### src/rtl/alu_ser_pkg.sv
// alu_ser_pkg: shared constants, FSM encoding and frame record layout for the ALU frame serializer
package alu_ser_pkg;
  localparam int WORD_BITS = 11;
  localparam logic START_BIT = 1'b0;
  localparam logic STOP_BIT = 1'b1;
  localparam logic TYPE_DATA = 1'b0;
  localparam logic TYPE_CMD = 1'b1;
  typedef enum logic [1:0] {IDLE, LOAD, WORD, GAP} state_t;
  function automatic int frame_w(input int max_words, input int data_w, input int len_w);
    return max_words * (data_w + 1) + len_w;
  endfunction
endpackage

### src/rtl/alu_ser_fifo.sv
// alu_ser_fifo: synchronous frame FIFO (clk, rst, push/wdata in, pop/rdata out, full/empty flags)
module alu_ser_fifo #(
  parameter int W = 8,
  parameter int DEPTH = 4
) (
  input  logic         clk,
  input  logic         rst,
  input  logic         push,
  input  logic         pop,
  input  logic [W-1:0] wdata,
  output logic [W-1:0] rdata,
  output logic         full,
  output logic         empty
);
  localparam int AW = $clog2(DEPTH);
  logic [W-1:0] mem [DEPTH];
  logic [AW-1:0] wptr, rptr;
  logic [AW:0] count;
  logic do_push, do_pop;
  assign full = count == (AW+1)'(DEPTH);
  assign empty = count == '0;
  assign do_push = push && !full;
  assign do_pop = pop && !empty;
  assign rdata = mem[rptr];
  always_ff @(posedge clk) begin
    if (rst) begin
      wptr <= '0;
      rptr <= '0;
      count <= '0;
    end else begin
      if (do_push) begin
        mem[wptr] <= wdata;
        wptr <= wptr + 1'b1;
      end
      if (do_pop) rptr <= rptr + 1'b1;
      count <= count + (AW+1)'(do_push) - (AW+1)'(do_pop);
    end
  end
endmodule

### src/rtl/alu_frame_serializer.sv
// alu_frame_serializer: buffers 1..MAX_WORDS word frames (in_valid/in_ready/in_data/in_type/in_len) and shifts them out on sout with busy/frame_done/len_err status
module alu_frame_serializer
  import alu_ser_pkg::*;
#(
  parameter int DATA_W = 8,
  parameter int MAX_WORDS = 5,
  parameter int LEN_W = 3,
  parameter int FIFO_DEPTH = 4,
  parameter int CLKS_PER_BIT = 1,
  parameter int GAP_BITS = 0
) (
  input  logic                        clk,
  input  logic                        rst,
  input  logic                        in_valid,
  output logic                        in_ready,
  input  logic [MAX_WORDS*DATA_W-1:0] in_data,
  input  logic [MAX_WORDS-1:0]        in_type,
  input  logic [LEN_W-1:0]            in_len,
  output logic                        sout,
  output logic                        busy,
  output logic                        frame_done,
  output logic                        len_err
);
  localparam int FW = frame_w(MAX_WORDS, DATA_W, LEN_W);
  localparam int BW = $clog2(WORD_BITS);
  localparam int PW = CLKS_PER_BIT > 1 ? $clog2(CLKS_PER_BIT) : 1;
  localparam int GAP_CYC = GAP_BITS * CLKS_PER_BIT;
  localparam int GW = GAP_CYC > 1 ? $clog2(GAP_CYC) : 1;
  state_t state, state_d;
  logic rst_q, full, empty, pop, xfer, len_ok, done_d, sout_d;
  logic [FW-1:0] head;
  logic [MAX_WORDS*DATA_W-1:0] fdata;
  logic [MAX_WORDS-1:0] ftype;
  logic [LEN_W-1:0] flen, widx, widx_d;
  logic [BW-1:0] bcnt, bcnt_d;
  logic [PW-1:0] pcnt, pcnt_d;
  logic [GW-1:0] gcnt, gcnt_d;
  logic [DATA_W-1:0] cur;
  assign in_ready = !rst_q && !full;
  assign xfer = in_valid && in_ready;
  assign len_ok = in_len != '0 && in_len <= LEN_W'(MAX_WORDS);
  alu_ser_fifo #(.W(FW), .DEPTH(FIFO_DEPTH)) u_fifo (
    .clk(clk),
    .rst(rst),
    .push(xfer && len_ok),
    .pop(pop),
    .wdata({in_data, in_type, in_len}),
    .rdata(head),
    .full(full),
    .empty(empty)
  );
  always_comb begin
    state_d = state;
    bcnt_d = bcnt;
    pcnt_d = pcnt;
    gcnt_d = gcnt;
    widx_d = widx;
    pop = 1'b0;
    done_d = 1'b0;
    case (state)
      IDLE: begin
        pop = !empty;
        state_d = empty ? IDLE : LOAD;
        widx_d = '0;
      end
      LOAD: begin
        state_d = WORD;
        bcnt_d = '0;
        pcnt_d = '0;
      end
      WORD: begin
        if (pcnt != PW'(CLKS_PER_BIT - 1)) begin
          pcnt_d = pcnt + 1'b1;
        end else begin
          pcnt_d = '0;
          if (bcnt != BW'(WORD_BITS - 1)) begin
            bcnt_d = bcnt + 1'b1;
          end else begin
            bcnt_d = '0;
            if (widx != flen - 1'b1) begin
              widx_d = widx + 1'b1;
            end else begin
              done_d = 1'b1;
              gcnt_d = '0;
              state_d = GAP_CYC > 0 ? GAP : IDLE;
            end
          end
        end
      end
      default: begin
        gcnt_d = gcnt + 1'b1;
        state_d = gcnt == GW'(GAP_CYC - 1) ? IDLE : GAP;
      end
    endcase
    // sout is registered, so the bit is chosen from next-state values; the frame
    // register is already stable whenever the next state is WORD
    cur = fdata[(MAX_WORDS - int'(widx_d)) * DATA_W - 1 -: DATA_W];
    sout_d = state_d != WORD ? 1'b1 :
             bcnt_d == BW'(0) ? START_BIT :
             bcnt_d == BW'(1) ? ftype[MAX_WORDS - 1 - int'(widx_d)] :
             bcnt_d == BW'(WORD_BITS - 1) ? STOP_BIT :
             cur[DATA_W + 1 - int'(bcnt_d)];
  end
  always_ff @(posedge clk) begin
    if (rst) begin
      state <= IDLE;
      bcnt <= '0;
      pcnt <= '0;
      gcnt <= '0;
      widx <= '0;
      fdata <= '0;
      ftype <= '0;
      flen <= '0;
      rst_q <= 1'b1;
      sout <= 1'b1;
      busy <= 1'b0;
      frame_done <= 1'b0;
      len_err <= 1'b0;
    end else begin
      state <= state_d;
      bcnt <= bcnt_d;
      pcnt <= pcnt_d;
      gcnt <= gcnt_d;
      widx <= widx_d;
      if (pop) {fdata, ftype, flen} <= head;
      rst_q <= 1'b0;
      sout <= sout_d;
      busy <= !empty || state != IDLE;
      frame_done <= done_d;
      len_err <= xfer && !len_ok;
    end
  end
endmodule

### config.mk
export PLATFORM = ihp-sg13g2
export DESIGN_NAME = alu_frame_serializer
export DESIGN_NICKNAME = d
export VERILOG_FILES = /design/src/rtl/alu_ser_pkg.sv /design/src/rtl/alu_ser_fifo.sv /design/src/rtl/alu_frame_serializer.sv
export SDC_FILE = /design/constraint.sdc
export NUM_CORES = 1
export LEC_CHECK = 0
export ABC_CLOCK_PERIOD_IN_PS = 2400
export BUFFER_PORTS_ARGS = -buffer_cell sg13g2_buf_2
export CAP_MARGIN = 0
export CORE_UTILIZATION = 55
export CTS_CLUSTER_DIAMETER = 40
export DETAILED_ROUTE_END_ITERATION = 10
export MAX_ROUTING_LAYER = Metal4
export PLACE_DENSITY = 0.76
export SYNTH_ARGS = -nofsm -noshare
export SYNTH_HDL_FRONTEND = slang
export SYNTH_SLANG_ARGS = --single-unit
### constraint.sdc
create_clock -name clk -period 2.4 [get_ports clk]
set_input_delay 0.6 -clock clk [delete_from_list [all_inputs] [get_ports clk]]
set_output_delay 0.6 -clock clk [all_outputs]
set_load 0.1 [all_outputs]
==> results.md, run 1 <==
- Status: complete, no violations
- Relative slew slack: 82.2%
- Setup TNS: 0 ns
- Vias in the first global route: 8756
- Max-fanout violation count: 0
- Starting Density: 56.4%
- Rows: 52
- Final Hold Viols: 0
- Initial antenna violation count: 0
- Reg2Reg Depth: 10
- Peak VDD IR: 8.53 mV
- CP max FO: 8
- Filler cell count: 1664
- CTS sink count: 262
- Post-synthesis sequential area ratio: 57.7%
- Max_cap viols: 0
- Clk pin slew, worst setup/hold paths: 0.03 ns
- Net count, final: 1389
- Synth top cells by count: dfrbpq_1, mux2_1, nand2_1, a21oi_1, buf_1
- Detail Placement HPWL: 27300 um
- CP startpoint kind: flop
- Clock Tree Buf Depth: 3
- First-pass GRT wire length: 59500 um
- DIE WIDTH: 236 um
- Clk Latency, worst-skew pair: 0.32 ns
- CP Class: reg -> reg
- Routed wire per std cell: 27.3 um
- Final WL: 37500 um
- Die area: 55800 um2
- Sw frac: 16.7%
- Clock Power Share: 40.4%
- Crit path arrival time: 2.34 ns
- CORE AREA: 39400 um2
- Clock period minus worst slack: 2.16 ns
- GR Overflow Total: 0
- Pre-antenna DRT Iters: 4
- HP Class: reg -> reg
- Skew final: 0.0117 ns
- Dpl cell area: 24800 um2
- PortBufs: 55
- CP Capture Point: sout
- Seq pwr share: 51.9%
- Worst flop-to-flop path startpoint: widx[2]
- Logic pwr share: 7.7%
- Share of cells above drive strength 1: 12.1%
- Routed Metal2 length: 20200 um
- Diode count: 0
- Post-CTS sizing: 0
- Count of warnings emitted by yosys: 1
- # Taps: 0
- Final non-filler cell area: 27700 um2
- Crit. End Element: flop
- Via Count: 7872
- Period utilization: 90.0%
- Pin count of the biggest net entering global routing: 9
- Area Growth Syn to Fin: 24.5%
- Hold Buf Count CTS: 0
- Cell with the most instances after synthesis: dfrbpq_1
- Post-route ant nets: 0
- TritonCTS clock tree: built
- Post-CTS Setup Inserts: 0
- DRC viols: 0
- Vias per cell: 5.74
- Primary FF master, synth: dfrbpq_1
- Initial DRC count: 354
- Power Total: 13.2 mW
- Metal4 WL post-DR: 917 um
- I/O pins: 56
- Synth area leader: dfrbpq_1
- DR WL Metal3: 16400 um
- Pleak: 935 nW
- Top cell type's share of synthesized area: 57.7%
- FF+latch count, synth: 262
- Top post-synthesis cells by area: dfrbpq_1, mux2_1, mux4_1
- Yosys cell types: 35
- Mean post-synth cell area: 23.4 um2
- Max-slew violations: 0
- Die extent in y: 236 um
- Worst reg-to-reg setup slack: 0.24 ns
- Utilization after layout: 70.3%
- Worst r2r dst: sout
- Final Setup Violations: 0
- Mapped Area: 22300 um2
- Total global-route track usage: 12.5%
- PD cells: 475 nW/um2
- H-tree depth: 3
- CTS root buf: buf_8
- GP Congestion: 0.596
- Min Hold Slack: 0.295 ns
- Mapped Cells: 951
- TritonCTS Buffers: 55
- Sw Pwr: 2.20 mW
- Int Pwr: 11.0 mW
- Crit path from: widx[2]
- Slew @ Worst Pin: 0.445 ns
- F_max: 463 MHz
- Critical path required time: 2.58 ns
- Unrepaired setup endpoints after global routing: false
==> cell usage in the layout (no fill, tap or decap), types with 2 or more instances in the layout <==
cell type | synthesis | final
inv_1 | 10 | 17
inv_4 | 0 | 6
nor4_1 | 3 | 3
nand3b_1 | 4 | 4
mux4_1 | 48 | 48
inv_2 | 0 | 8
or3_1 | 5 | 5
tiehi | 1 | 262
xor2_1 | 2 | 2
buf_2 | 12 | 70
nand2b_1 | 11 | 11
nand2_1 | 119 | 119
a21o_1 | 8 | 8
buf_8 | 0 | 20
xnor2_1 | 9 | 9
nor2_1 | 19 | 19
o21ai_1 | 22 | 22
mux2_1 | 206 | 206
and2_1 | 2 | 2
a22oi_1 | 6 | 6
or2_1 | 3 | 3
or4_1 | 2 | 2
a221oi_1 | 8 | 8
a21oi_1 | 72 | 72
nor4_2 | 3 | 3
and3_1 | 6 | 6
nor2b_1 | 9 | 9
nand3_1 | 12 | 12
nor3_1 | 14 | 14
dfrbpq_1 | 262 | 262
buf_16 | 1 | 52
buf_1 | 66 | 73
buf_4 | 1 | 4
==> layout make-up <==
type                            count  area (um2)  share of cell area [%]
Sequential cell                   262       12800                    46.3
Multi-Input combinational cell    598        8710                    31.4
Clock buffer                       70        2780                    10.0
Tie cell                          262        1900                    6.86
Timing Repair Buffer              149        1270                    4.58
Clock inverter                     21         161                   0.583
Inverter                           10        54.4                   0.196
==> cells by family after synthesis <==
logic type | count (synthesis) | synth area share [%]
AOI/OAI and AO/OA | 117 | 5.17
muxes | 254 | 25.0
other | 1 | 0.0326
and+or+nand+nor | 216 | 8.24
xor gates and xnor gates | 11 | 0.717
buffers and inverters | 90 | 3.16
DFF | 262 | 57.7
==> sequential cells by signal (all words and copies together) (netlist names) <==
| signal | flops |
|---|---|
| u_fifo.mem | 192 |
| fdata | 40 |
| ftype | 5 |
| bcnt | 4 |
| flen | 3 |
| u_fifo.count | 3 |
| widx | 3 |
| state | 2 |
| u_fifo.rptr | 2 |
| u_fifo.wptr | 2 |
| busy | 1 |
| frame_done | 1 |
| gcnt | 1 |
| len_err | 1 |
| rst_q | 1 |
| sout | 1 |
==> stage by stage <==
step / std cells / setup slack (ns)
floorplan: 1212 / 0.0667
global placement: 1281 / 0.272
detailed placement: 1281 / 0.241
CTS: 1372 / 0.297
global route: 1372 / 0.0956
finish: 1372 / 0.240
==> how the worst min path moves through the flow <==
stage | startpoint | to | slack (ns) | depth (start not counted)
2_1_floorplan | ftype[2] | ftype[2] | 0.28 | 2
3_3_place_gp | fdata[32] | fdata[32] | 0.29 | 2
3_5_place_dp | fdata[17] | fdata[17] | 0.29 | 2
4_1_cts | fdata[17] | fdata[17] | 0.30 | 2
5_1_grt | fdata[34] | fdata[34] | 0.31 | 2
6_report | fdata[17] | fdata[17] | 0.29 | 2
==> power by group through the flow <==
stage / clock network [mW] / registers [mW] / logic, mW
3_3_place_gp: 0 / 6.87 / 0.984
4_1_cts: 5.33 / 6.84 / 1.02
6_report: 5.31 / 6.83 / 1.02
3_5_place_dp: 0 / 6.88 / 1.00
2_1_floorplan: 0 / 6.80 / 0.798
5_1_grt: 5.51 / 6.87 / 1.11
==> worst max-delay path, cell delays in order, from the launching register on <==
cell	delay, ns
dfrbpq_1	0.27
xnor2_1	0.29
nor4_2	0.13
nor4_2	0.33
xnor2_1	0.21
nor3_2	0.24
a21o_1	0.17
a221oi_1	0.04
or3_1	0.16
a21o_1	0.12
a22oi_1	0.07
==> metal layers <==
layer | track usage [%] | share of wire, % | vias to the layer above
Metal3 | 14.3 | 44 | 128
Metal4 | 0.429 | 2.4 | 0
Metal5 | - | 0 | -
Metal2 | 22.2 | 54 | 3523
Metal1 | - | - | 4221
No activity file was read; power rests on OpenSTA's default activity.
==> run 2: changes to the inputs <==
==> constraint.sdc (replaced) <==
create_clock -name clk -period 2.4 [get_ports clk]
set_input_delay 0.12 -clock clk [delete_from_list [all_inputs] [get_ports clk]]
set_output_delay 0.12 -clock clk [all_outputs]
set_load 0.1 [all_outputs]
==> run 2 against run 1 <==
Against the previous run: die area unchanged; clock power down 2%; clock-buffer cell count fell by 1; hold slack lost 0.27 ns; flip-flop and latch count stayed put; global-route usage fell by 0.29 points; largest cell class unchanged.
==> results.md, run 2 (synthesis gave the netlist of run 1 again) <==
- PD cells: 466 nW/um2
- Final Setup Violations: 0
- Net count, final: 1414
- Non-Filler Instances: 1396
- Power Total: 13.1 mW
- CP startpoint kind: flop
- GP Congestion: 0.597
- CP Class: reg -> reg
- # Taps: 0
- Largest reg by FF count: u_fifo.mem
- Relative slew slack: 78.6%
- Clk pin slew, worst setup/hold paths: 0.03 ns
- Area Growth Syn to Fin: 26.0%
- Placed Instances: 1276
- H-tree depth: 3
- Slew @ Worst Pin: 0.536 ns
- CTS root buf: buf_8
- HP Class: in -> reg
- Die area: 55800 um2
- Max_cap viols: 0
- Skew final: 0.0164 ns
- Most frequent cells in the layout: dfrbpq_1, tiehi, mux2_1
- Largest register FFs: 192
- Initial antenna violation count: 0
- Critical path required time: 2.60 ns
- CP max FO: 8
- Setup slack after layout: 0.243 ns
- Worst reg-to-reg setup slack: 0.24 ns
- Peak VDD IR: 7.62 mV
- TritonCTS clock tree: built
- Diode count: 0
- Pleak: 927 nW
- DIE WIDTH: 236 um
- Initial DRC count: 311
- Final WL: 37000 um
- GR Overflow Total: 0
- Top Registers: u_fifo.mem: 192 flops, fdata: 40 flops, ftype: 5 flops
- Period utilization: 89.9%
- CTS sink count: 262
- Status: complete, no violations
- Unrepaired setup endpoints after global routing: false
- Utilization after layout: 71.1%
- CORE AREA: 39400 um2
- Rows: 52
- Max-fanout violation count: 0
- Clock Tree Buf Depth: 3
- Final Hold Viols: 0
- Starting Density: 56.4%
- DRC viols: 0
- Detail Placement HPWL: 27100 um
- Via Count: 7983
- Max-slew violations: 0
- Clock period minus worst slack: 2.16 ns
- Total global-route track usage: 12.2%
- PortBufs: 55
- I/O pins: 56
- F_max: 464 MHz
- Die extent in y: 236 um
- First-pass GRT wire length: 58100 um
- Dpl cell area: 24700 um2
- Post-route ant nets: 0
- TritonCTS Buffers: 56
- Clk Latency, worst-skew pair: 0.32 ns
- Final non-filler cell area: 28100 um2
- Pre-CTS setup slack: 0.320 ns
- Routed wire per std cell: 26.5 um
- Filler cell count: 1618
- Setup TNS: 0 ns
- Vias per cell: 5.72
- Crit. End Element: flop
- Crit path arrival time: 2.35 ns
- Min Hold Slack: 0.0255 ns
- Pin count of the biggest net entering global routing: 9
- Pre-antenna DRT Iters: 4
- Vias in the first global route: 8505
- Share of cells above drive strength 1: 11.2%
[run 2: metal layers]
layer   track usage, %  vias to the layer above  wire length [um]
Metal5               -                        -                 0
Metal3            13.7                      102             15800
Metal2            22.3                     3610             20700
Metal4          0.0936                        0               554
Metal1               -                     4271                 -
[run 2: final timing paths]
| check | cells after the start | from | to |
|---|---|---|---|
| min | 2 | in_data[25] | u_fifo.mem[2][33] |
| max reg2reg | 10 | widx[2] | sout |
| max | 10 | widx[2] | sout |
| min reg2reg | 2 | fdata[34] | fdata[34] |
[run 2: repair_timing]
item	in CTS	in global routing
hold endpoints to repair	14	42
resized for setup	0	0
setup buffers	0	0
hold buffers	7	22
endpoints found under the setup margin	0	0
[run 2: power breakdown]
group	internal [mW]	switching (mW)
logic	0.623	0.422
registers	6.63	0.194
clock network	3.65	1.54
total	10.9	2.16
[run 2: layout make-up]
type,instances,area (um2),area share [%]
sequential,262,12800,45.8
multi-input combinational,598,8710,31.1
clock buffer,69,2740,9.76
tie,262,1900,6.78
timing repair buffer,173,1670,5.94
clock inverter,22,145,0.517
inverter,10,54.4,0.194
[run 2: worst max-delay path, stage by stage, from the launching register on]
cell	delay, ns
dfrbpq_1	0.27
xnor2_1	0.26
nor4_2	0.11
nor4_2	0.33
xnor2_1	0.23
nor3_2	0.25
a21o_1	0.18
a221oi_1	0.04
or3_1	0.16
a21o_1	0.12
a22oi_1	0.07
==> run 3: changes to the inputs <==
Settings changed: RECOVER_POWER set to 100.
==> run 3 against run 2 <==
Against the previous run: register-to-register slack lost 0.03 ns; hold slack improved by 0.00057 ns; sequential share of layout area increased by 0.089 points; clock skew fell by 0.0053 ns; global-route usage unchanged; first-iteration DRC count fell by 2.9%; die area did not move; flip-flop and latch count is the same; critical endpoint unchanged; non-clock buffer count unchanged; combinational power hardly changed; clock-buffer cell count unchanged; largest power group unchanged; fmax shrank 1.4%.
==> results.md, run 3 (synthesis gave the netlist of run 1 again) <==
- Top Registers: u_fifo.mem: 192 flops, fdata: 40 flops, ftype: 5 flops
- Vias in the first global route: 8505
- Worst path bufs/invs: 0
- Total global-route track usage: 12.2%
- Pin count of the biggest net entering global routing: 9
- CTS root buf: buf_8
- Via Count: 7987
- Worst flop-to-flop path startpoint: widx[2]
- Pre-antenna DRT Iters: 4
- Sw frac: 16.5%
- Utilization after layout: 71.0%
- Diode count: 0
- CP max stage delay: 0.34 ns
- Hold path cells: 2
- Routed wire per std cell: 26.5 um
- Vias per cell: 5.72
- Dpl cell area: 24700 um2
- Filler cell count: 1628
- PortBufs: 55
- Die extent in y: 236 um
- CP max-delay cell: nor4_2
- Period utilization: 91.1%
- Crit path from: widx[2]
- Clk pin slew, worst setup/hold paths: 0.03 ns
- DR WL Metal3: 15800 um
- Peak VDD IR: 8.18 mV
- Relative slew slack: 78.6%
- Starting Density: 56.4%
- F_max: 457 MHz
- I/O pins: 56
- GR Overflow Total: 0
- Post-route ant nets: 0
- Hold endpoint: u_fifo.mem[2][33]
- Min-Delay Startpoint: in_data[25]
- Net count, final: 1414
- Clk Latency, worst-skew pair: 0.32 ns
- Metal4 WL post-DR: 754 um
- Delay-heaviest family, CP: simple AND/OR/NAND/NOR gates
- Detail Placement HPWL: 27100 um
- Final non-filler cell area: 28000 um2
- Worst r2r dst: sout
- First-pass GRT wire length: 58100 um
- Largest reg by FF count: u_fifo.mem
- TritonCTS Buffers: 56
- Status: complete, no violations
- Final WL: 37000 um
- Final Hold Viols: 0
- Final Setup Violations: 0
- Min Hold Slack: 0.0261 ns
- Clock Power Share: 39.7%
- Crit path arrival time: 2.38 ns
- Routed Metal2 length: 20500 um
- Initial antenna violation count: 0
- CORE AREA: 39400 um2
- CP max FO: 8
- Reg2Reg Depth: 10
- Die area: 55800 um2
- DIE WIDTH: 236 um
- Slew @ Worst Pin: 0.536 ns
- HP Class: in -> reg
- Post-CTS sizing: 0
- TritonCTS clock tree: built
- Int Pwr: 10.9 mW
- Unrepaired setup endpoints after global routing: false
- GP Congestion: 0.597
- CP Class: reg -> reg
- Max-slew violations: 0
- CTS sink count: 262
- CP startpoint kind: flop
- Max_cap viols: 0
- Max-fanout violation count: 0
- Pleak: 928 nW
- Worst reg-to-reg setup slack: 0.21 ns
- FF/Latch Area: 12800 um2
- Initial DRC count: 302
- Setup TNS: 0 ns
- Area Growth Syn to Fin: 25.8%
- Seq pwr share: 52.3%
- PD cells: 467 nW/um2
- DRC viols: 0
- Clock period minus worst slack: 2.19 ns
- Crit. End Element: flop
- Largest register FFs: 192
- # Taps: 0
- Skew final: 0.0111 ns
- Sw Pwr: 2.15 mW
- Most frequent cells in the layout: dfrbpq_1, tiehi, mux2_1
- Multi-input logic area: 8700 um2
- Critical path cell sequence: xnor2_1, nor4_1, nor4_2, xnor2_1, nor3_2, a21o_1, a221oi_1, or3_1, a21o_1, a22oi_1
- Share of cells above drive strength 1: 9.96%
- Logic pwr share: 8.0%
- H-tree depth: 3
- Rows: 52
- Critical path required time: 2.59 ns
- Clock Tree Buf Depth: 3
-- run 3: changes by cell type in the layout (fill, tap and decap cells not counted) --
cell and change:
nor4_1 +1, nor2_1 +1, nor2_2 -1, nor4_2 -1, buf_1 +16, buf_4 -2
buf_2 -14
-- run 3: worst reg2reg max path, delay by kind of cell (launching register included) --
kind	cells	stage delay (ns)
compound gates	4	0.42
xor+xnor	2	0.49
flops	1	0.26
simple gates	4	0.92
-- run 3: power groups by stage --
stage / combinational, mW / clock [mW] / sequential, mW
2_1_floorplan: 0.798 / 0 / 6.80
3_3_place_gp: 0.982 / 0 / 6.86
3_5_place_dp: 1.00 / 0 / 6.88
4_1_cts: 1.02 / 5.23 / 6.83
5_1_grt: 1.13 / 5.41 / 6.87
6_report: 1.04 / 5.19 / 6.83
-- run 3: how the worst max path moves through the flow --
| stage | slack [ns] | to | cells after the start |
|---|---|---|---|
| 3_3_place_gp | 0.42 | sout | 10 |
| 4_1_cts | 0.29 | sout | 10 |
| 3_5_place_dp | 0.32 | sout | 10 |
| 5_1_grt | 0.07 | sout | 10 |
| 2_1_floorplan | 0.07 | u_fifo.mem[1][27] | 10 |
| 6_report | 0.21 | sout | 10 |
-- run 3: per-layer routing --
metal | vias up | share of wire, % | GRT usage (%)
Metal1 | 4272 | - | -
Metal2 | 3590 | 55 | 22.3
Metal3 | 125 | 43 | 13.7
Metal4 | 0 | 2.0 | 0.0936
Metal5 | - | 0 | -
-- run 3: through the flow --
step | instances | total power, mW | setup slack [ns]
after floorplan | 1212 | 7.60 | 0.0667
after global placement | 1276 | 7.84 | 0.418
after detailed placement | 1276 | 7.88 | 0.320
after CTS | 1374 | 13.1 | 0.293
after global routing | 1396 | 13.4 | 0.0656
final | 1396 | 13.1 | 0.213
-- run 3: cell type report --
| cell class | instances | share of cell area [%] |
|---|---|---|
| Clock buffer | 69 | 9.78 |
| Clock inverter | 22 | 0.518 |
| Inverter | 10 | 0.194 |
| Multi-Input combinational cell | 598 | 31.1 |
| Sequential cell | 262 | 45.8 |
| Tie cell | 262 | 6.79 |
| Timing Repair Buffer | 173 | 5.81 |
-- run 3: timing repair --
action                                  in CTS  in global routing
endpoints found under the setup margin       0                  0
setup buffers                                0                  0
endpoints found under the hold margin       14                 42
hold buffers                                 7                 22
